File: config.mk
export PLATFORM = ihp-sg13g2
export DESIGN_NAME = mdu_ctrl_flat
export DESIGN_NICKNAME = d
export VERILOG_FILES = /design/src/rtl/mdu_ctrl_if.sv /design/src/rtl/mdu_ctrl.sv /design/src/flat_wrapper.sv
export SDC_FILE = /design/constraint.sdc
export NUM_CORES = 1
export LEC_CHECK = 0
export BUFFER_PORTS_ARGS = -buffer_cell sg13g2_buf_2
export CELL_PAD_IN_SITES_DETAIL_PLACEMENT = 0
export CELL_PAD_IN_SITES_GLOBAL_PLACEMENT = 1
export CORE_UTILIZATION = 43
export DETAILED_ROUTE_END_ITERATION = 10
export PLACE_DENSITY_LB_ADDON = 0.25
export SYNTH_ARGS = -nofsm -noshare
export SYNTH_HDL_FRONTEND = slang
export SYNTH_SLANG_ARGS = --single-unit
File: constraint.sdc
create_clock -name clk -period 3.5 [get_ports clk]
set_input_delay 0.35 -clock clk [delete_from_list [all_inputs] [get_ports clk]]
set_output_delay 0.35 -clock clk [all_outputs]
set_load 0.005 [all_outputs]
File: src/rtl/mdu_ctrl_if.sv
// mdu_ctrl_if: bundles the EX-stage multiply/divide issue signals, the
// MTHI/MTLO write path and the HI/LO/status results of mdu_ctrl.
//   master : pipeline side (drives issue + strobes, observes results)
//   slave  : mdu_ctrl side
interface mdu_ctrl_if;
   logic        start;
   logic [1:0]  op;
   logic [31:0] a;
   logic [31:0] b;
   logic        hilo_acc_ID;
   logic        wr_hi;
   logic        wr_lo;
   logic [31:0] wdata;
   logic [31:0] hi;
   logic [31:0] lo;
   logic        busy;
   logic        done;
   logic        Stall_MDU;

   modport master (
      output start, op, a, b, hilo_acc_ID, wr_hi, wr_lo, wdata,
      input  hi, lo, busy, done, Stall_MDU
   );

   modport slave (
      input  start, op, a, b, hilo_acc_ID, wr_hi, wr_lo, wdata,
      output hi, lo, busy, done, Stall_MDU
   );
endinterface

File: src/rtl/mdu_ctrl.sv
// mdu_ctrl: iterative MIPS multiply/divide unit with HI/LO registers.
//   clk, rst    : rising-edge clock, asynchronous active-high reset
//   m (slave)   : start/op/a/b issue, hilo_acc_ID, wr_hi/wr_lo/wdata,
//                 hi/lo results, busy, done, Stall_MDU
//   dbg_state   : current FSM state (IDLE=0, CALC=1, FIX=2)
//
// Handshake: `start` is a single-cycle request, accepted only when
// busy=0. Acceptance raises busy on the same edge; busy stays high for
// 33 more edges (32 CALC iterations + 1 FIX), and on the edge busy falls
// HI/LO are written and done pulses high for exactly one cycle. A start
// seen while busy=1 is dropped, never queued.
module mdu_ctrl (
   input  logic       clk,
   input  logic       rst,
   mdu_ctrl_if.slave  m,
   output logic [1:0] dbg_state
);
   typedef enum logic [1:0] {IDLE = 2'd0, CALC = 2'd1, FIX = 2'd2} state_t;

   state_t      state_q, state_d;
   logic [5:0]  cnt_q, cnt_d;
   logic [31:0] acc_hi_q, acc_hi_d;   // product upper half / partial remainder
   logic [31:0] acc_lo_q, acc_lo_d;   // multiplier->product lower / dividend->quotient
   logic [31:0] opnd_q, opnd_d;       // multiplicand or divisor magnitude
   logic        is_div_q, is_div_d;
   logic        neg_lo_q, neg_lo_d;   // negate LO (and full 64-bit product)
   logic        neg_hi_q, neg_hi_d;   // negate remainder
   logic [31:0] hi_q, hi_d;
   logic [31:0] lo_q, lo_d;
   logic        busy_q, busy_d;
   logic        done_q, done_d;

   logic        signed_op;
   logic        sign_diff;
   logic        op_div;
   logic [31:0] mag_a, mag_b;
   logic [32:0] mul_sum;
   logic [32:0] div_sh;
   logic [32:0] div_trial;
   logic [63:0] prod;
   logic [63:0] prod_fix;

   assign signed_op = ~m.op[0];
   assign op_div    = m.op[1];
   assign sign_diff = signed_op & (m.a[31] ^ m.b[31]);

   // 32'h80000000 negates to itself, which read as unsigned is 2^31,
   // so a 32-bit unsigned magnitude covers the signed extreme.
   assign mag_a = (signed_op && m.a[31]) ? 32'd0 - m.a : m.a;
   assign mag_b = (signed_op && m.b[31]) ? 32'd0 - m.b : m.b;

   // Shift-add: add multiplicand to the upper half when the current
   // multiplier bit is set, then shift the 65-bit {carry, hi, lo} right.
   assign mul_sum = {1'b0, acc_hi_q} + (acc_lo_q[0] ? {1'b0, opnd_q} : 33'd0);

   // Restoring division: bring the next dividend bit into the remainder
   // and keep the subtraction only when it does not go negative.
   assign div_sh    = {acc_hi_q, acc_lo_q[31]};
   assign div_trial = div_sh - {1'b0, opnd_q};

   assign prod     = {acc_hi_q, acc_lo_q};
   assign prod_fix = neg_lo_q ? 64'd0 - prod : prod;

   always_comb begin
      state_d  = state_q;
      cnt_d    = cnt_q;
      acc_hi_d = acc_hi_q;
      acc_lo_d = acc_lo_q;
      opnd_d   = opnd_q;
      is_div_d = is_div_q;
      neg_lo_d = neg_lo_q;
      neg_hi_d = neg_hi_q;
      hi_d     = hi_q;
      lo_d     = lo_q;
      busy_d   = busy_q;
      done_d   = 1'b0;

      case (state_q)
         IDLE: begin
            if (m.wr_hi) hi_d = m.wdata;
            if (m.wr_lo) lo_d = m.wdata;
            if (m.start) begin
               state_d  = CALC;
               busy_d   = 1'b1;
               cnt_d    = 6'd0;
               is_div_d = op_div;
               acc_hi_d = 32'd0;
               acc_lo_d = op_div ? mag_a : mag_b;
               opnd_d   = op_div ? mag_b : mag_a;
               // A zero divisor leaves the quotient as all ones; keeping it
               // un-negated yields LO = FFFFFFFF for the signed case too.
               neg_lo_d = sign_diff & ~(op_div & (m.b == 32'd0));
               // The remainder carries the dividend's sign, which also
               // returns HI = a for a zero divisor.
               neg_hi_d = op_div ? (signed_op & m.a[31]) : sign_diff;
            end
         end
         CALC: begin
            if (is_div_q) begin
               if (!div_trial[32]) begin
                  acc_hi_d = div_trial[31:0];
                  acc_lo_d = {acc_lo_q[30:0], 1'b1};
               end else begin
                  acc_hi_d = div_sh[31:0];
                  acc_lo_d = {acc_lo_q[30:0], 1'b0};
               end
            end else begin
               acc_hi_d = mul_sum[32:1];
               acc_lo_d = {mul_sum[0], acc_lo_q[31:1]};
            end
            cnt_d = cnt_q + 6'd1;
            if (cnt_q == 6'd31) state_d = FIX;
         end
         FIX: begin
            if (is_div_q) begin
               lo_d = neg_lo_q ? 32'd0 - acc_lo_q : acc_lo_q;
               hi_d = neg_hi_q ? 32'd0 - acc_hi_q : acc_hi_q;
            end else begin
               hi_d = prod_fix[63:32];
               lo_d = prod_fix[31:0];
            end
            busy_d  = 1'b0;
            done_d  = 1'b1;
            state_d = IDLE;
         end
         default: begin
            state_d = IDLE;
            busy_d  = 1'b0;
         end
      endcase
   end

   always_ff @(posedge clk or posedge rst) begin
      if (rst) begin
         state_q  <= IDLE;
         cnt_q    <= 6'd0;
         acc_hi_q <= 32'd0;
         acc_lo_q <= 32'd0;
         opnd_q   <= 32'd0;
         is_div_q <= 1'b0;
         neg_lo_q <= 1'b0;
         neg_hi_q <= 1'b0;
         hi_q     <= 32'd0;
         lo_q     <= 32'd0;
         busy_q   <= 1'b0;
         done_q   <= 1'b0;
      end else begin
         state_q  <= state_d;
         cnt_q    <= cnt_d;
         acc_hi_q <= acc_hi_d;
         acc_lo_q <= acc_lo_d;
         opnd_q   <= opnd_d;
         is_div_q <= is_div_d;
         neg_lo_q <= neg_lo_d;
         neg_hi_q <= neg_hi_d;
         hi_q     <= hi_d;
         lo_q     <= lo_d;
         busy_q   <= busy_d;
         done_q   <= done_d;
      end
   end

   assign m.hi        = hi_q;
   assign m.lo        = lo_q;
   assign m.busy      = busy_q;
   assign m.done      = done_q;
   // Stall the front end as soon as a HI/LO user sits in ID behind an
   // issuing or running operation, without waiting for busy to register.
   assign m.Stall_MDU = m.hilo_acc_ID & (busy_q | m.start);
   assign dbg_state   = state_q;
endmodule

File: src/flat_wrapper.sv
// flat-port wrapper written by rule: the top's interface ports become plain ports
module mdu_ctrl_flat 
  (clk, rst, dbg_state, m_start, m_op, m_a, m_b, m_hilo_acc_ID, m_wr_hi, m_wr_lo, m_wdata, m_hi, m_lo, m_busy, m_done, m_Stall_MDU);
  mdu_ctrl_if m_i ();
  input  logic clk;
  input  logic rst;
  output logic [1:0] dbg_state;
  input wire logic [$bits(m_i.start)-1:0] m_start;
  input wire logic [$bits(m_i.op)-1:0] m_op;
  input wire logic [$bits(m_i.a)-1:0] m_a;
  input wire logic [$bits(m_i.b)-1:0] m_b;
  input wire logic [$bits(m_i.hilo_acc_ID)-1:0] m_hilo_acc_ID;
  input wire logic [$bits(m_i.wr_hi)-1:0] m_wr_hi;
  input wire logic [$bits(m_i.wr_lo)-1:0] m_wr_lo;
  input wire logic [$bits(m_i.wdata)-1:0] m_wdata;
  output wire logic [$bits(m_i.hi)-1:0] m_hi;
  output wire logic [$bits(m_i.lo)-1:0] m_lo;
  output wire logic [$bits(m_i.busy)-1:0] m_busy;
  output wire logic [$bits(m_i.done)-1:0] m_done;
  output wire logic [$bits(m_i.Stall_MDU)-1:0] m_Stall_MDU;
  assign m_i.start = m_start;
  assign m_i.op = m_op;
  assign m_i.a = m_a;
  assign m_i.b = m_b;
  assign m_i.hilo_acc_ID = m_hilo_acc_ID;
  assign m_i.wr_hi = m_wr_hi;
  assign m_i.wr_lo = m_wr_lo;
  assign m_i.wdata = m_wdata;
  assign m_hi = m_i.hi;
  assign m_lo = m_i.lo;
  assign m_busy = m_i.busy;
  assign m_done = m_i.done;
  assign m_Stall_MDU = m_i.Stall_MDU;
  mdu_ctrl u_core (.clk(clk), .rst(rst), .m(m_i), .dbg_state(dbg_state));
endmodule
File: ihp-sg13g2_excerpts/config.mk
# Excerpt of ihp-sg13g2/config.mk
# A value set with ?= is a default, which the design's own settings replace.
export DONT_USE_CELLS += \
sg13g2_lgcp_1 \
sg13g2_sighold \
sg13g2_slgcp_1 \
sg13g2_dfrbp_2
export CORE_MARGIN ?= 17.5
export PLACE_DENSITY ?= 0.65
export MIN_ROUTING_LAYER    ?= Metal2
export MAX_ROUTING_LAYER    ?= Metal5
File: ihp-sg13g2_excerpts/tech.lef
# Excerpt of ihp-sg13g2/lef/sg13g2_tech.lef
LAYER Metal2
  TYPE ROUTING ;
  DIRECTION VERTICAL ;
  PITCH 0.48 ;
  WIDTH 0.20 ;
END Metal2
LAYER Metal3
  TYPE ROUTING ;
  DIRECTION HORIZONTAL ;
  PITCH 0.42 ;
  WIDTH 0.20 ;
END Metal3
LAYER Metal4
  TYPE ROUTING ;
  DIRECTION VERTICAL ;
  PITCH 0.48 ;
  WIDTH 0.20 ;
END Metal4
LAYER Metal5
  TYPE ROUTING ;
  DIRECTION HORIZONTAL ;
  PITCH 0.42 ;
  WIDTH 0.20 ;
END Metal5
# Excerpt of ihp-sg13g2/lef/sg13g2_stdcell.lef
SITE CoreSite
  CLASS CORE ;
  SIZE 0.48 BY 3.78 ;
END CoreSite
File: ihp-sg13g2_excerpts/setRC.tcl
# Excerpt of ihp-sg13g2/setRC.tcl
# Resistance in kohm and capacitance in pF, per um of wire. Final timing uses extracted values instead.
set_layer_rc -layer Metal2 -resistance 2.53519E-03 -capacitance 1.69121E-04
set_layer_rc -layer Metal3 -resistance 1.54329E-03 -capacitance 1.82832E-04
set_layer_rc -layer Metal4 -resistance 6.31424E-04 -capacitance 1.66454E-04
set_layer_rc -layer Metal5 -resistance 6.84051E-04 -capacitance 8.57431E-05
set_wire_rc -signal -resistance 2.07259E-03 -capacitance 1.73072E-04
set_wire_rc -clock -resistance 2.48603E-03 -capacitance 1.44812E-04
File: ihp-sg13g2_excerpts/cells.lib
/* An excerpt, not the whole library; the values are those that the flow read. It holds, for a
   selection of cell families, the type with the most instances after synthesis (run 1). Some cells
   of the worst setup path after layout (run 1) are included. Some of that path's arcs have their
   delay table, in full. Where several tables fit an arc's edges, the slowest sets its delay; tables
   that set no delay on this path are left out. Further tables are examples, with their first few
   index points only. Everything else is left out. */
/* ihp-sg13g2/lib/sg13g2_stdcell_typ_1p20V_25C.lib */
library (sg13g2_stdcell_typ_1p20V_25C) {
  delay_model : table_lookup;
  capacitive_load_unit (1,pf);
  leakage_power_unit : "1pW";
  time_unit : "1ns";
  voltage_unit : "1V";
  input_threshold_pct_fall : 50;
  input_threshold_pct_rise : 50;
  nom_temperature : 25;
  nom_voltage : 1.2;
  output_threshold_pct_fall : 50;
  output_threshold_pct_rise : 50;
  slew_lower_threshold_pct_fall : 20;
  slew_lower_threshold_pct_rise : 20;
  slew_upper_threshold_pct_fall : 80;
  slew_upper_threshold_pct_rise : 80;
  operating_conditions (sg13g2_stdcell_typ_1p20V_25C) {
    process : 1;
    temperature : 25;
    voltage : 1.2;
  }
  power_lut_template (POWER_7x7ds1) {
    variable_1 : input_transition_time;
    variable_2 : total_output_net_capacitance;
  }
  lu_table_template (TIMING_DELAY_7x7ds1) {
    variable_1 : input_net_transition;
    variable_2 : total_output_net_capacitance;
  }
  cell (sg13g2_a221oi_1) {
    area : 14.5152;
    pin (Y) {
      direction : "output";
      function : "!((A1*A2)+(B1*B2)+C1)";
      timing () {
        related_pin : "B2";
        timing_sense : negative_unate;
        timing_type : combinational;
        when : "(A1 * !A2 * B1 * !C1)";
        cell_rise (TIMING_DELAY_7x7ds1) {
          index_1 ("0.0186, 0.0966, 0.174, 0.3294, 0.6408, 1.263, 2.5074");
          index_2 ("0.001, 0.0234, 0.039, 0.0648, 0.108, 0.18, 0.3");
          values ( \
            "0.107336, 0.3069, 0.444153, 0.670791, 1.05023, 1.68157, 2.73412", \
            "0.136267, 0.33759, 0.475176, 0.70241, 1.08132, 1.71433, 2.76564", \
            "0.157489, 0.364341, 0.502094, 0.729024, 1.10886, 1.74051, 2.79396", \
            "0.190059, 0.415989, 0.55627, 0.784059, 1.16386, 1.79589, 2.8489", \
            "0.23475, 0.5061, 0.657984, 0.894278, 1.27707, 1.90975, 2.9628", \
            "0.292029, 0.639331, 0.81966, 1.08393, 1.48967, 2.13348, 3.18669", \
            "0.375875, 0.83052, 1.06028, 1.38107, 1.84952, 2.54799, 3.6347" \
          );
        }
      }
    }
    pin (A1) {
      direction : "input";
      capacitance : 0.00296655;
    }
    pin (A2) {
      direction : "input";
      capacitance : 0.00300247;
    }
    pin (B1) {
      direction : "input";
      capacitance : 0.00292453;
    }
    pin (B2) {
      direction : "input";
      capacitance : 0.00302059;
    }
    pin (C1) {
      direction : "input";
      capacitance : 0.0028559;
    }
  }
  cell (sg13g2_and4_1) {
    area : 14.5152;
    pin (X) {
      direction : "output";
      function : "(A*B*C*D)";
      timing () {
        related_pin : "B";
        timing_sense : positive_unate;
        timing_type : combinational;
        cell_rise (TIMING_DELAY_7x7ds1) {
          index_1 ("0.0186, 0.0966, 0.174, 0.3294, 0.6408, 1.263, 2.5074");
          index_2 ("0.001, 0.0234, 0.039, 0.0648, 0.108, 0.18, 0.3");
          values ( \
            "0.127583, 0.210797, 0.255763, 0.328406, 0.44857, 0.647727, 0.979931", \
            "0.157046, 0.240545, 0.285983, 0.35858, 0.478557, 0.678141, 1.0117", \
            "0.18056, 0.26552, 0.311143, 0.383898, 0.504006, 0.703886, 1.036", \
            "0.217087, 0.304998, 0.350972, 0.42413, 0.544678, 0.744496, 1.07682", \
            "0.270831, 0.3647, 0.411112, 0.48413, 0.604255, 0.804193, 1.13718", \
            "0.345623, 0.453648, 0.501508, 0.574126, 0.69408, 0.894551, 1.22651", \
            "0.453219, 0.583462, 0.636456, 0.712449, 0.833553, 1.03429, 1.36555" \
          );
        }
      }
    }
    pin (A) {
      direction : "input";
      capacitance : 0.00236977;
    }
    pin (B) {
      direction : "input";
      capacitance : 0.00249579;
    }
    pin (C) {
      direction : "input";
      capacitance : 0.00249119;
    }
    pin (D) {
      direction : "input";
      capacitance : 0.00249915;
    }
  }
  cell (sg13g2_buf_1) {
    area : 7.2576;
    cell_leakage_power : 110.317;
    pin (X) {
      direction : "output";
      function : "A";
      timing () {
        related_pin : "A";
        timing_sense : positive_unate;
        timing_type : combinational;
        cell_fall (TIMING_DELAY_7x7ds1) {
          index_1 ("0.0186, 0.0966, 0.174, 0.3294, 0.6408, 1.263, 2.5074");
          index_2 ("0.001, 0.0234, 0.039, 0.0648, 0.108, 0.18, 0.3");
          values ( \
            "0.0526983, 0.107891, 0.142774, 0.200168, 0.296146, 0.455843, 0.722237", \
            "0.0854813, 0.142136, 0.177085, 0.234525, 0.330515, 0.491617, 0.756459", \
            "0.105421, 0.163464, 0.198522, 0.256115, 0.352066, 0.511884, 0.778005", \
            "0.132725, 0.194589, 0.229552, 0.287209, 0.383192, 0.54323, 0.809102", \
            "0.16867, 0.237272, 0.27227, 0.32979, 0.425438, 0.585066, 0.851331", \
            "0.212305, 0.292907, 0.329177, 0.387075, 0.482603, 0.641712, 0.908017", \
            "0.262584, 0.362418, 0.402889, 0.463657, 0.559591, 0.719389, 0.985341" \
          );
        }
      }
    }
    pin (A) {
      direction : "input";
      capacitance : 0.00226339;
    }
  }
  cell (sg13g2_nand2_1) {
    area : 7.2576;
    cell_leakage_power : 81.2456;
    pin (Y) {
      direction : "output";
      function : "!(A*B)";
      internal_power () {
        related_pin : "B";
        rise_power (POWER_7x7ds1) {
          index_1 ("0.0186, 0.0966, 0.174");
          index_2 ("0.001, 0.0234, 0.039");
          values ( \
            "0.00191815, 0.00206323, 0.00203896", \
            "0.00176814, 0.00192937, 0.00193448", \
            "0.00188254, 0.00186873, 0.00190522" \
          );
        }
      }
    }
    pin (A) {
      direction : "input";
      capacitance : 0.00288593;
    }
    pin (B) {
      direction : "input";
      capacitance : 0.00297812;
    }
  }
  cell (sg13g2_nor2_1) {
    area : 7.2576;
    cell_leakage_power : 82.9235;
    pin (Y) {
      direction : "output";
      function : "!(A+B)";
    }
    pin (A) {
      direction : "input";
      capacitance : 0.00304068;
    }
    pin (B) {
      direction : "input";
      capacitance : 0.00291906;
    }
  }
  cell (sg13g2_o21ai_1) {
    area : 9.072;
    cell_leakage_power : 126.64;
    pin (Y) {
      direction : "output";
      function : "!((A1+A2)*B1)";
      internal_power () {
        related_pin : "B1";
        rise_power (POWER_7x7ds1) {
          index_1 ("0.0186, 0.0966");
          index_2 ("0.001, 0.0234, 0.039");
          values ( \
            "0.00172614, 0.00224959, 0.00224182", \
            "0.00156982, 0.00200902, 0.00204874" \
          );
        }
      }
    }
    pin (A1) {
      direction : "input";
      capacitance : 0.00337155;
    }
    pin (A2) {
      direction : "input";
      capacitance : 0.0033406;
    }
    pin (B1) {
      direction : "input";
      capacitance : 0.00320963;
    }
  }
}
After elaboration in Yosys (flattened, before gate mapping) --
Index checks and enable logic that the tools add are counted.
Storage, ports and cells: memories kept 0, bits of input ports 104, latch bits 0, ROM bits 0, register bits 173, RAM bits 0
Operators by class: bitwise logic cells 10, multiplexer cells 31, magnitude comparators 0, div/mod/pow operators 0, equality and inequality tests 7, reductions and logical operators 12, add/subtract/negate cells 8, shift-type cells 0, multipliers 0
Operators with widths (number):
- $mux 32 | 16
- $pmux 32 s2 | 4
- $sub 1x32->32 const A | 4
- $mux 64 | 1
- $sub 1x64->64 const A | 1
- $add 32x33->33 | 1
- $sub 33x32->33 | 1
- $logic_not 32->1 | 1
- $pmux 6 s2 | 1
- $reduce_and 2->1 | 6
- $add 6x1->6 const B | 1
- $eq 6x5->1 const B | 1
- $mux 6 | 1
- $ne 2x2->1 const B | 3
- $and 1x1->1 | 5
- $mux 1 | 4
- $mux 2 | 2
- $pmux 2 s2 | 1
- $reduce_bool 2->1 | 2
- $not 1->1 | 3
- $eq 2x1->1 const B | 1
- $eq 2x2->1 const B | 1
- $logic_and 1x1->1 | 2
- $logic_not 2->1 | 1
- other kinds (4) | 4

Longest topological paths before layout --
Gate-level depths: netlist (run 1).
depth after elaboration 6, mapped depth 22

Worst setup path after synthesis (run 1) --
No wires, ideal clock.
path type register to register, from reg u_core.acc_lo_q[0], to reg u_core.hi_q[27] (netlist: u_core.m.hi[27]), buffers on the path 9, required time 3.372 ns, setup time 0.128 ns, clock period less this slack 2.577 ns, stages on the path, launching flop included 23, arrival 2.449 ns, setup slack 0.923 ns, path through dfrbpq_1 > buf_8 > or4_1 > buf_4 > nor4_2 > and4_1 > buf_2 > nand4_1 > buf_2 > or4_1 > buf_4 > or3_1 > buf_4 > or3_1 > buf_4 > o21ai_1 > buf_4 > and2_1 > buf_2 > nand3_1 > nand2_1 > xor2_1 > a21oi_1
On the way: cells in the longest elaborated chain, start to end 4
Ends and longest elaborated chain:
- start: declaration | RTL line mdu_ctrl.sv:23 | logic [31:0] acc_lo_q, acc_lo_d;
- start signal: assignment | RTL line mdu_ctrl.sv:151 | acc_lo_q <= acc_lo_d;
- $sub 1x64->64 | RTL line mdu_ctrl.sv:62 | assign prod_fix = neg_lo_q ? 64'd0 - prod : prod;
- $mux 64 | RTL line mdu_ctrl.sv:62
- $mux 32 | RTL line mdu_ctrl.sv:115 | if (is_div_q) begin
- $pmux 32 s2 | RTL line mdu_ctrl.sv:78 | case (state_q)
- end signal: assignment | RTL line mdu_ctrl.sv:156 | hi_q <= hi_d;
- end: declaration | RTL line mdu_ctrl.sv:28 | logic [31:0] hi_q, hi_d;
Every way passes these cells. A chain may end at the register's enable or synchronous reset.

Final worst setup path (run 1) --
from reg u_core.acc_lo_q[31], to reg u_core.acc_hi_q[6]
On the way: cells in the longest elaborated chain, start to end 4
Ends and longest elaborated chain:
- $sub 33x32->33 | RTL line mdu_ctrl.sv:59 | assign div_trial = div_sh - {1'b0, opnd_q};
- $mux 32 | RTL line mdu_ctrl.sv:100 | if (!div_trial[32]) begin
- $mux 32 | RTL line mdu_ctrl.sv:99 | if (is_div_q) begin
- $pmux 32 s2 | RTL line mdu_ctrl.sv:78
- end signal: assignment | RTL line mdu_ctrl.sv:150 | acc_hi_q <= acc_hi_d;
- end: declaration | RTL line mdu_ctrl.sv:22 | logic [31:0] acc_hi_q, acc_hi_d;
Every way passes these cells.

Use of the excerpt's cells after synthesis (run 1) --
Cells by type:
- nand2_1 | number 288, area 2090.2 um^2
- o21ai_1 | number 260, area 2358.7 um^2
- buf_1 | number 221, area 1603.9 um^2
- nor2_1 | number 215, area 1560.4 um^2
- a221oi_1 | number 44, area 638.7 um^2
- and4_1 | number 6, area 87.1 um^2
- types not in the excerpt (30) | number 1350, area 21832.0 um^2
- total | number 2384, area 30171.0 um^2

Slew, load and delay along the final worst setup path (run 1) --
Loads are pin plus wire capacitance. Wire resistance can move a delay away from a plain table lookup.
Start of the path: path type register to register, clock arrival at the launching flip-flop 0.3786 ns
Arc by arc:
- dfrbpq_1 | timing arc CLK to Q, edges rise to rise, wire delay to the input 0.0000 ns, slew at the input 0.0289 ns, fanout 8, load 0.0534 pF, arc delay 0.3094 ns
- nand2b_1 | timing arc A_N to Y, edges rise to rise, wire delay to the input 0.0008 ns, slew at the input 0.2205 ns, fanout 3, load 0.0148 pF, arc delay 0.1567 ns
- nand3b_1 | timing arc C to Y, edges rise to fall, wire delay to the input 0.0001 ns, slew at the input 0.0848 ns, fanout 1, load 0.0037 pF, arc delay 0.0984 ns
- a221oi_1 | timing arc B2 to Y, edges fall to rise, wire delay to the input 0.0000 ns, slew at the input 0.0632 ns, fanout 4, load 0.0246 pF, arc delay 0.3350 ns
- a221oi_1 | timing arc B2 to Y, edges rise to fall, wire delay to the input 0.0003 ns, slew at the input 0.3598 ns, fanout 5, load 0.0210 pF, arc delay 0.2616 ns
- a21o_1 | timing arc A2 to X, edges fall to fall, wire delay to the input 0.0002 ns, slew at the input 0.1945 ns, fanout 5, load 0.0296 pF, arc delay 0.2387 ns
- buf_1 | timing arc A to X, edges fall to fall, wire delay to the input 0.0007 ns, slew at the input 0.1045 ns, fanout 5, load 0.0197 pF, arc delay 0.1350 ns
- a21o_1 | timing arc A1 to X, edges fall to fall, wire delay to the input 0.0001 ns, slew at the input 0.0703 ns, fanout 2, load 0.0076 pF, arc delay 0.1308 ns
- nand3_1 | timing arc A to Y, edges fall to rise, wire delay to the input 0.0001 ns, slew at the input 0.0406 ns, fanout 2, load 0.0098 pF, arc delay 0.0596 ns
- a22oi_1 | timing arc A1 to Y, edges rise to fall, wire delay to the input 0.0001 ns, slew at the input 0.0662 ns, fanout 3, load 0.0128 pF, arc delay 0.1170 ns
- or3_1 | timing arc B to X, edges fall to fall, wire delay to the input 0.0001 ns, slew at the input 0.1016 ns, fanout 3, load 0.0182 pF, arc delay 0.2154 ns
- nand3_1 | timing arc C to Y, edges fall to rise, wire delay to the input 0.0002 ns, slew at the input 0.0829 ns, fanout 2, load 0.0074 pF, arc delay 0.0778 ns
- buf_1 | timing arc A to X, edges rise to rise, wire delay to the input 0.0000 ns, slew at the input 0.0781 ns, fanout 8, load 0.0402 pF, arc delay 0.1878 ns
- buf_1 | timing arc A to X, edges rise to rise, wire delay to the input 0.0004 ns, slew at the input 0.1687 ns, fanout 8, load 0.0501 pF, arc delay 0.2433 ns
- and4_1 | timing arc B to X, edges rise to rise, wire delay to the input 0.0014 ns, slew at the input 0.2090 ns, fanout 1, load 0.0066 pF, arc delay 0.2103 ns
- xnor2_1 | timing arc B to Y, edges rise to rise, wire delay to the input 0.0000 ns, slew at the input 0.0546 ns, fanout 1, load 0.0050 pF, arc delay 0.0951 ns
- o21ai_1 | timing arc A2 to Y, edges rise to fall, wire delay to the input 0.0000 ns, slew at the input 0.0850 ns, fanout 1, load 0.0020 pF, arc delay 0.0639 ns
End of the path: arrival 3.3188 ns, required time 3.7645 ns, setup slack 0.4457 ns

==> run summary, run 1 <==
### Status
- **outcome** finished with violations
- **failing checks** max-fanout violations

### STA
- **Clock Skew** 0.0162 ns
- **number of max-fanout violations in the final report** 1
- **Fin. Hold Viols** 0
- **setup repair after global routing missed its margin** no
- **Max Fclk** 327 MHz
- **actual transition at the worst max-transition pin** 0.513 ns
- **fin. max-slew vios** 0
- **final-layout setup total negative slack** 0 ns
- **remaining max-slew budget at the tightest pin** 79.5%
- **clock period minus worst slack** 3.05 ns
- **count of final setup violators** 0
- **final worst-path cycle share** 87.3%

### Placed design
- **routability congestion estimate from global placement** 0.598
- **HPWL after detailed placement** 72.7 mm
- **area of placed instances** 0.0312 mm²
- **placed cells** 2519
- **# port buffers** 172

### Synth
- **Cells after Synth** 2384
- **synthesized cell area** 0.0302 mm²
- **nets in the synthesized netlist** 2488
- **Seq cells post-synth** 173
- **number of distinct library cells after synthesis** 36
- **primary flip-flop cell chosen by synthesis mapping** dfrbpq_1
- **per-instance average area after synthesis** 12.7 µm²
- **xor/xnor share of the synthesized area** 10.8%
- **largest family of logic cells by synthesized area** simple AND/OR/NAND/NOR gates
- **count of synthesis-stage warnings from yosys** 1
- **mux cell area share after synthesis** 6.19%
- **synthesized-area fraction occupied by ao, oa, aoi and oai cells** 19.0%
- **synthesized-area fraction occupied by and/or/nand/nor cells** 26.5%
- **proportion of synthesized chip area in sequential cells** 28.1%

### Clock tree
- **clock buffers created by TritonCTS** 49
- **number of buffers inserted by post-CTS setup repair** 0
- **clock root buffer** buf_8
- **clock latency on the worst-skew pair** 0.39 ns
- **largest buffer count on any clock path** 3
- **Clock Sinks** 173
- **clock-pin transition on the worst setup and hold timing paths** 0.03 ns
- **H-tree depth reported by CTS** 5
- **hold bufs inserted after CTS** 0
- **CTS tree** built
- **CTS-repair resized insts** 0

### Worst setup path
- **arrival time worst endpoint** 3.32 ns
- **Worst Setup Path Type** reg -> reg
- **WP data required** 3.76 ns
- **CP max FO** 8
- **reg-to-reg setup timing slack** 0.45 ns
- **category of the worst setup path capture point** flop
- **logic depth of the worst register-to-register path** 16
- **launching point of the worst reg2reg path** u_core.acc_lo_q[31]$_DFFE_PP0P_
- **critical register-to-register path endpoint** u_core.acc_hi_q[6]$_DFFE_PP0P_
- **critical path capture point** u_core.acc_hi_q[6]$_DFFE_PP0P_
- **category of the worst setup path launch point** flop
- **start point of the critical path** u_core.acc_lo_q[31]$_DFFE_PP0P_

### Pwr
- **Pwr per Cell Area** 457 mW/mm²
- **reported net switching power** 6.35 mW
- **static leakage** 2400 nW
- **Comb power frac** 54.1%
- **Max rail drop VDD** 23.2 mV
- **relative contribution of sequential cells to total power** 31.9%
- **switching portion of total power** 42.3%
- **design internal power** 8.64 mW
- **portion of total power attributed to the clock network** 13.9%

### Layout
- **antenna diode count** 0
- **leading cell type in the layout, fill and taps excluded** nand2_1
- **area added between synthesis and finish** 8.60%
- **highest-count cells in the layout ignoring fill and taps** 288 x nand2_1, 260 x o21ai_1, 249 x buf_1, 215 x nor2_1, 176 x buf_2
- **summed area of non-filler cells in the final layout** 0.0328 mm²
- **Core Util, Final** 47.5%
- **layout net count** 2674
- **Non-Filler Instances** 2581
- **share of final-layout standard cells stronger than drive strength 1** 9.41%

### Drt
- **Avg WL per Cell** 33.8 µm
- **wl on Metal2** 42.4 mm
- **Remaining DRCs** 0
- **overall via count from detail_route** 17.6k
- **detailed-router iteration count before antenna repair** 5
- **Metal4 WL** 4.91 mm
- **starting DRC count in detailed routing** 1324
- **Metal3 wire len** 39.9 mm
- **highest routed metal layer** Metal5
- **number of vias per cell** 6.84
- **Post-DRT Antenna Nets** 0
- **Final Routed Wirelength** 87.3 mm

### Hold path
- **class of the tightest hold or removal check** in -> reg

### Floorplan
- **well tap count** 0
- **Horiz. Die Dim** 300 µm
- **initial core utilization** 43.7%
- **number of rows created at floorplan** 69
- **Die Y** 300 µm
- **count of boundary I/O pins** 173
- **area of the die** 0.0899 mm²
- **core region area** 0.0690 mm²

### Global route
- **largest net degree at the start of global routing** 17
- **GRT Util Overall** 12.5%
- **initial antenna violation count** 0
- **global-route congestion overflow total** 0
- **number of global-route vias before repair** 17.3k
- **first-pass GRT wire length** 128 mm

### Run
- **Max Cap Viol** 0

## kinds of logic after synthesis
| logic type | Yosys count |
|---|---|
| buffers and inverters | 376 |
| muxes | 103 |
| DFF | 173 |
| xor gates and xnor gates | 224 |
| and+or+nand+nor | 930 |
| AOI/OAI and AO/OA | 578 |
## cell type report
type                       instances  area (µm²)
inverter                          86         474
fill                            4313       36200
sequential                       173        8480
timing repair buffer             425        3400
clock buffer                      49        1500
multi-input combinational       1835       18800
clock inverter                    13        70.8
## registers in the layout, indices dropped and copies added (netlist names), 2 cells and up
name,count
u_core.acc_hi_q,32
u_core.acc_lo_q,32
u_core.cnt_q,6
u_core.dbg_state,2
u_core.m.hi,32
u_core.m.lo,32
u_core.opnd_q,32
## worst min-delay path by stage
stage,start,endpoint,slack [ns],cells after the start
after floorplan,u_core.cnt_q[0]$_DFFE_PP0P_,u_core.cnt_q[0]$_DFFE_PP0P_,0.28,1
after global placement,u_core.acc_lo_q[1]$_DFFE_PP0P_,u_core.acc_lo_q[1]$_DFFE_PP0P_,0.30,2
after detailed placement,u_core.opnd_q[2]$_DFFE_PP0P_,u_core.opnd_q[2]$_DFFE_PP0P_,0.30,2
after CTS,m_wdata[22],u_core.m.lo[22]$_DFFE_PP0P_,0.18,4
after global routing,m_wdata[27],u_core.m.lo[27]$_DFFE_PP0P_,0.19,4
final,m_wdata[22],u_core.m.lo[22]$_DFFE_PP0P_,0.25,4
## layer usage
metal   up-vias  GRT usage (%)
Metal1     8587              -
Metal2     8408           29.7
Metal3      640           20.6
Metal4       12          0.507
Metal5        -              0
## power by group through the flow
stage / registers (mW) / logic [mW] / clock network (mW)
after floorplan: 4.26 / 6.22 / 0
after global placement: 4.79 / 7.92 / 0
after detailed placement: 4.80 / 7.96 / 0
after CTS: 4.78 / 8.02 / 2.09
after global routing: 4.89 / 8.92 / 2.18
final: 4.79 / 8.11 / 2.09
## worst max-delay path, stage by stage (launching register included)
cell,delay (ns)
dfrbpq_1,0.31
nand2b_1,0.16
nand3b_1,0.10
a221oi_1,0.33
a221oi_1,0.26
a21o_1,0.24
buf_1,0.13
a21o_1,0.13
nand3_1,0.06
a22oi_1,0.12
or3_1,0.22
nand3_1,0.08
buf_1,0.19
buf_1,0.24
and4_1,0.21
xnor2_1,0.10
o21ai_1,0.06
## synth_stat cells (all sizes together) (52+ instances only)
cell type	n	area, µm²
buf	290	2380
nand2	288	2090
o21ai	260	2360
nor2	216	1570
a21oi	175	1590
dfrbpq	173	8480
xnor2	144	2090
mux2	103	1870
inv	86	474
xor2	80	1160
nand3	78	708
nor3	67	637
a22oi	66	716
nor2b	62	566
nand2b	52	477
## per-stage QoR
step / setup WS, ns / power (mW) / hold WS (ns)
6_report: 0.446 / 15.0 / 0.247
5_1_grt: 0.209 / 16.0 / 0.191
4_1_cts: 0.511 / 14.9 / 0.185
3_5_place_dp: 0.518 / 12.8 / 0.296
3_3_place_gp: 0.628 / 12.7 / 0.299
2_1_floorplan: 0.00218 / 10.5 / 0.281
No activity file was read; power rests on OpenSTA's default activity.
==> run 2, diff against run 1 <==
Settings changed: BUFFER_PORTS_ARGS -buffer_cell sg13g2_buf_2 to -buffer_cell sg13g2_buf_4, PLACE_DENSITY from default to 0.82, PLACE_DENSITY_LB_ADDON 0.25 to default.
==> run 2 against run 1 <==
Against the previous run:
- the flow still finishes with violations (max-fanout violations)
- total power is 0.30% higher
- worst hold slack worse by 0.022 ns
- final area is 3.0% higher
- combinational power is 1% higher
- largest power group unchanged
- clock skew is 0.0096 ns lower
- register-to-register slack hardly changed
- count of clock-buffer cells in the layout stayed put
- critical path type unchanged
- critical endpoint is now u_core.m.hi[24]$_DFFE_PP0P_
- via count is 0.22% lower
- cell count is 0.15% higher
- core utilization is 1.4 points higher
- first-iteration DRC count is 6.6% higher
==> run summary, run 2 (synthesis results as in run 1) <==
### Status
- **outcome** finished with violations
- **failing checks** max-fanout violations

### Layout
- **Non-Filler Instances** 2585, +0.15%
- **layout net count** 2678, +0.15%
- **area of the multi-input gates** 0.0188 mm², unchanged
- **share of final-layout standard cells stronger than drive strength 1** 9.44%, +0.024 points
- **highest-count cells in the layout ignoring fill and taps** 288 x nand2_1, 260 x o21ai_1, 252 x buf_1, 215 x nor2_1, 174 x a21oi_1
- **leading cell type in the layout, fill and taps excluded** nand2_1
- **total area of sequential cells** 0.00848 mm², unchanged
- **Fill cells** 4157, -3.6%
- **area added between synthesis and finish** 11.8%
- **antenna diode count** 0, unchanged

### Floorplan
- **well tap count** 0, unchanged
- **Die Y** 300 µm, unchanged
- **Horiz. Die Dim** 300 µm, unchanged
- **core region area** 0.0690 mm², unchanged
- **initial core utilization** 43.7%, unchanged
- **count of boundary I/O pins** 173, unchanged
- **number of rows created at floorplan** 69, unchanged
- **area of the die** 0.0899 mm², unchanged

### Drt
- **Final Routed Wirelength** 84.0 mm, -3.7%
- **wl on Metal2** 40.5 mm, -4.6%
- **Metal3 wire len** 38.2 mm, -4.1%
- **overall via count from detail_route** 17.6k, -0.22%
- **Remaining DRCs** 0, unchanged
- **Post-DRT Antenna Nets** 0, unchanged
- **highest routed metal layer** Metal5
- **Metal4 WL** 5.22 mm, +6.2%
- **Avg WL per Cell** 32.5 µm, -3.9%
- **number of vias per cell** 6.81, -0.37%
- **starting DRC count in detailed routing** 1411, +6.6%
- **detailed-router iteration count before antenna repair** 5, unchanged

### Clock tree
- **hold bufs inserted after CTS** 0, unchanged
- **clock buffers created by TritonCTS** 49, unchanged
- **clock-pin transition on the worst setup and hold timing paths** 0.03 ns, about the same
- **Clock Sinks** 173, unchanged
- **H-tree depth reported by CTS** 5, unchanged
- **CTS tree** built
- **CTS-repair resized insts** 0, unchanged
- **largest buffer count on any clock path** 3, unchanged
- **clock latency on the worst-skew pair** 0.38 ns, about the same
- **clock root buffer** buf_8
- **number of buffers inserted by post-CTS setup repair** 0, unchanged

### Worst setup path
- **WP data required** 3.75 ns, about the same
- **biggest cell delay along the critical path** 0.29 ns, -0.04 ns
- **chain of cells forming the critical path** or4_1 > nor4_2 > and4_1 > nand4_1 > or4_1 > or3_1 > or3_1 > o21ai_1 > buf_1 > buf_1 > a21oi_1 > xnor2_1 > a21oi_1
- **standard cell with the maximum stage delay on the critical path** or4_1
- **reg-to-reg setup timing slack** 0.46 ns, about the same
- **category of the worst setup path launch point** flop
- **CP max FO** 8, unchanged
- **arrival time worst endpoint** 3.29 ns, -0.03 ns
- **Worst Setup Path Type** reg -> reg
- **category of the worst setup path capture point** flop

### Global route
- **global-route congestion overflow total** 0, unchanged
- **initial antenna violation count** 0, unchanged
- **first-pass GRT wire length** 125 mm, -2.4%
- **GRT Util Overall** 12.0%, -0.44 points
- **number of global-route vias before repair** 17.2k, -0.75%
- **largest net degree at the start of global routing** 17, unchanged

### STA
- **final worst-path cycle share** 86.9%, -0.35 points
- **final-layout setup total negative slack** 0 ns, unchanged
- **count of final setup violators** 0, unchanged
- **fin. max-slew vios** 0, unchanged
- **Max Fclk** 329 MHz, +0.41%
- **remaining max-slew budget at the tightest pin** 75.7%, -3.8 points
- **number of max-fanout violations in the final report** 1, unchanged
- **clock period minus worst slack** 3.04 ns, -0.0123 ns
- **setup repair after global routing missed its margin** no
- **Worst Hold Slack** 0.224 ns, -0.0225 ns
- **actual transition at the worst max-transition pin** 0.609 ns, +0.0962 ns
- **Fin. Hold Viols** 0, unchanged
- **Clock Skew** 0.00667 ns, -0.00956 ns

### Pwr
- **static leakage** 2380 nW, -0.62%
- **Max rail drop VDD** 12.7 mV, -45%
- **power consumption** 15.0 mW, +0.30%
- **Pwr per Cell Area** 446 mW/mm², -2.6%

### Placed design
- **# port buffers** 172, unchanged
- **HPWL after detailed placement** 70.4 mm, -3.2%
- **routability congestion estimate from global placement** 0.598, about the same
- **placed cells** 2523, +0.16%

### Run
- **Max Cap Viol** 0, unchanged

### Hold path
- **class of the tightest hold or removal check** in -> reg

run 2: layer usage:
layer   global-route usage (%)  vias to the layer above
Metal2                    28.8                     8338
Metal3                    19.6                      667
Metal5                       0                        -
Metal4                   0.606                       12
Metal1                       -                     8592
run 2: stage by stage:
step | util, % | setup slack (ns) | instance area, µm²
floorplan | - | 0.00218 | 30200
global placement | 46.6 | 0.626 | 32200
detailed placement | 46.6 | 0.525 | 32200
CTS | 48.9 | 0.519 | 33700
global route | 48.9 | 0.270 | 33700
finish | 48.9 | 0.458 | 33700
run 2: area by class of cell:
type                    count  share of cell area [%]
multi-input cells        1835                    55.8
flip-flops and latches    173                    25.1
repair buffers            429                    13.0
clock buffers              49                    4.46
inverters                  86                    1.40
clock inverters            13                   0.210
run 2: final timing paths:
path	from	to	cells after the start
max	u_core.acc_lo_q[0]$_DFFE_PP0P_	u_core.m.hi[24]$_DFFE_PP0P_	13
max reg2reg	u_core.acc_lo_q[0]$_DFFE_PP0P_	u_core.m.hi[24]$_DFFE_PP0P_	13
min reg2reg	u_core.opnd_q[4]$_DFFE_PP0P_	u_core.opnd_q[4]$_DFFE_PP0P_	2
min in group asynchronous	rst	u_core.acc_lo_q[5]$_DFFE_PP0P_	2
max in group asynchronous	rst	u_core.m.done$_DFF_PP0_	6
min	m_op[0]	u_core.neg_lo_q$_DFFE_PP0P_	3
run 2: power breakdown:
| group | internal (mW) | switching, mW |
|---|---|---|
| sequential | 4.04 | 0.707 |
| combinational | 3.42 | 4.81 |
| clock | 1.37 | 0.695 |
| total | 8.82 | 6.21 |
run 2: critical path, delay by kind of cell (launching register included):
kind / cells / cell delay [ns]
and+or+nand+nor: 7 / 1.63
buffers and inverters: 2 / 0.39
DFF: 1 / 0.26
xor gates and xnor gates: 1 / 0.12
AOI/OAI and AO/OA: 3 / 0.51
==> run 3, diff against run 2 <==
Clock period 3.5 ns to 2.5 ns, I/O delays scaled along.
==> run 3 against run 2 <==
Against the previous run:
- the run still ends with max-fanout violations unresolved
- critical path depth rose by 5
- cell count rose by 7.4%
- wire length rose by 6.3%
- clock power rose by 43%
- worst setup slack got worse by 0.45 ns
- fmax rose by 22%
- total power rose by 53%
- register-to-register slack got worse by 0.45 ns
- die area did not move
- clock skew rose by 0.013 ns
- largest cell class unchanged
==> run summary, run 3 (synthesis results as in run 1) <==
### Status
- **outcome** finished with violations
- **failing checks** max-fanout violations

### Worst setup path
- **category of the worst setup path launch point** flop
- **launching point of the worst reg2reg path** u_core.opnd_q[14]$_DFFE_PP0P_
- **WP data required** 2.73 ns, -1.02 ns
- **start point of the critical path** u_core.opnd_q[14]$_DFFE_PP0P_
- **biggest cell delay along the critical path** 0.23 ns, -0.06 ns
- **category of the worst setup path capture point** flop
- **standard cell with the maximum stage delay on the critical path** dfrbpq_2
- **chain of cells forming the critical path** nand2b_1 > nand4_1 > nor4_2 > buf_2 > and4_1 > buf_1 > nor4_2 > a21o_1 > nand3_1 > a22oi_1 > or3_1 > nand3_1 > buf_2 > buf_8 > buf_2 > nand3_1 > xor2_1 > o21ai_1
- **Worst Setup Path Type** reg -> reg
- **CP max FO** 8, unchanged
- **arrival time worst endpoint** 2.73 ns, -0.56 ns
- **buffer and inverter count on the worst path** 5, +3
- **crit-path leading delay family** simple AND/OR/NAND/NOR gates

### Clock tree
- **clock-pin transition on the worst setup and hold timing paths** 0.04 ns, about the same
- **clock root buffer** buf_8
- **CTS tree** built
- **clock latency on the worst-skew pair** 0.38 ns, about the same
- **largest buffer count on any clock path** 3, unchanged
- **clock buffers created by TritonCTS** 49, unchanged
- **Clock Sinks** 173, unchanged
- **hold bufs inserted after CTS** 0, unchanged
- **H-tree depth reported by CTS** 5, unchanged

### Run
- **Max Cap Viol** 0, unchanged

### STA
- **Fin. Hold Viols** 0, unchanged
- **number of max-fanout violations in the final report** 1, unchanged
- **Clock Skew** 0.0196 ns, +0.0129 ns
- **fin. max-slew vios** 0, unchanged
- **actual transition at the worst max-transition pin** 0.468 ns, -0.141 ns
- **Max Fclk** 401 MHz, +22%
- **setup repair after global routing missed its margin** yes
- **remaining max-slew budget at the tightest pin** 81.3%, +5.6 points
- **final worst-path cycle share** 99.7%, +13 points
- **clock period minus worst slack** 2.49 ns, -0.549 ns
- **count of final setup violators** 0, unchanged

### Global route
- **global-route congestion overflow total** 0, unchanged
- **largest net degree at the start of global routing** 17, unchanged
- **first-pass GRT wire length** 131 mm, +4.6%
- **GRT Util Overall** 12.6%, +0.58 points
- **number of global-route vias before repair** 17.9k, +4.2%
- **initial antenna violation count** 0, unchanged

### Layout
- **leading cell type in the layout, fill and taps excluded** buf_1
- **highest-count cells in the layout ignoring fill and taps** 371 x buf_1, 285 x nand2_1, 260 x o21ai_1, 211 x nor2_1, 181 x buf_4
- **share of final-layout standard cells stronger than drive strength 1** 13.3%, +3.8 points
- **layout net count** 2870, +7.2%
- **area added between synthesis and finish** 18.9%
- **Core Util, Final** 52.0%, +3.1 points
- **antenna diode count** 0, unchanged
- **Non-Filler Instances** 2777, +7.4%
- **Fill cells** 4083, -1.8%

### Hold path
- **class of the tightest hold or removal check** in -> reg
- **startpoint of the lowest-slack hold path** m_op[0]

### Floorplan
- **area of the die** 0.0899 mm², unchanged
- **number of rows created at floorplan** 69, unchanged
- **Horiz. Die Dim** 300 µm, unchanged
- **Die Y** 300 µm, unchanged
- **initial core utilization** 43.7%, unchanged
- **count of boundary I/O pins** 173, unchanged
- **well tap count** 0, unchanged
- **core region area** 0.0690 mm², unchanged

### Placed design
- **routability congestion estimate from global placement** 0.603, +0.80%
- **placed cells** 2690, +6.6%
- **HPWL after detailed placement** 73.5 mm, +4.5%
- **# port buffers** 172, unchanged

### Drt
- **overall via count from detail_route** 18.6k, +5.5%
- **Avg WL per Cell** 32.2 µm, -1.1%
- **Final Routed Wirelength** 89.3 mm, +6.3%
- **Metal4 WL** 5.66 mm, +8.5%
- **starting DRC count in detailed routing** 1599, +13%
- **detailed-router iteration count before antenna repair** 5, unchanged
- **wl on Metal2** 42.4 mm, +4.7%
- **number of vias per cell** 6.69, -1.8%
- **Metal3 wire len** 41.1 mm, +7.6%
- **Post-DRT Antenna Nets** 0, unchanged
- **Remaining DRCs** 0, unchanged

### Pwr
- **Max rail drop VDD** 16.9 mV, +33%
- **static leakage** 2270 nW, -4.6%
- **Pwr per Cell Area** 641 mW/mm², +44%
- **power consumption** 23.0 mW, +53%

-- run 3: metrics by stage --
stage	TNS (ns)	setup slack (ns)	cell area (µm²)	hold slack, ns
floorplan	-0.0462	-0.0462	30200	0.281
global placement	-0.118	-0.0448	33700	0.285
detailed placement	-0.500	-0.101	33700	0.313
CTS	0	0.00195	35300	0.0843
global route	-2.15	-0.139	35900	0.0749
finish	0	0.00684	35900	0.118
-- run 3: final timing paths --
path                       slack, ns  depth (start not counted)                             end
setup / recovery               0.007                         18  u_core.acc_hi_q[2]$_DFFE_PP0P_
hold / removal                  0.12                          3     u_core.neg_hi_q$_DFFE_PP0P_
setup reg to reg               0.007                         18  u_core.acc_hi_q[2]$_DFFE_PP0P_
hold reg to reg                 0.31                          2   u_core.opnd_q[25]$_DFFE_PP0P_
max in group asynchronous       1.53                          6  u_core.acc_lo_q[1]$_DFFE_PP0P_
min in group asynchronous       0.14                          2     u_core.m.lo[26]$_DFFE_PP0P_
-- run 3: metal layers --
layer | share of wire, % | vias to the layer above | track usage (%)
Metal1 | - | 8989 | -
Metal2 | 47 | 8747 | 29.5
Metal3 | 46 | 836 | 21.1
Metal4 | 6.3 | 13 | 0.592
Metal5 | 0.12 | - | 0
-- run 3: timing repair --
action,in CTS,in global routing
setup buffers,4,21
resized for setup,5,85
hold endpoints to repair,0,0
setup endpoints to repair,19,38
pin swaps,1,64
-- run 3: worst reg2reg max path: cells and delay by family, from the launching register on --
kind / cells / stage delay, ns
AOI/OAI and AO/OA: 3 / 0.37
xor gates and xnor gates: 1 / 0.11
buffers and inverters: 5 / 0.54
DFF: 1 / 0.23
and+or+nand+nor: 9 / 1.11
-- run 3: cell type report --
cell class / instances / area, µm² / share of cell area (%)
repair buffers: 621 / 6220 / 17.3
multi-input cells: 1835 / 19100 / 53.3
flip-flops and latches: 173 / 8490 / 23.7
clock buffers: 49 / 1500 / 4.19
inverters: 86 / 475 / 1.33
clock inverters: 13 / 70.8 / 0.197
-- run 3: power by group --
part / switching [mW] / internal [mW]
Sequential: 0.755 / 5.66
Combinational: 7.71 / 5.88
Clock: 1.05 / 1.92
Total: 9.52 / 13.5
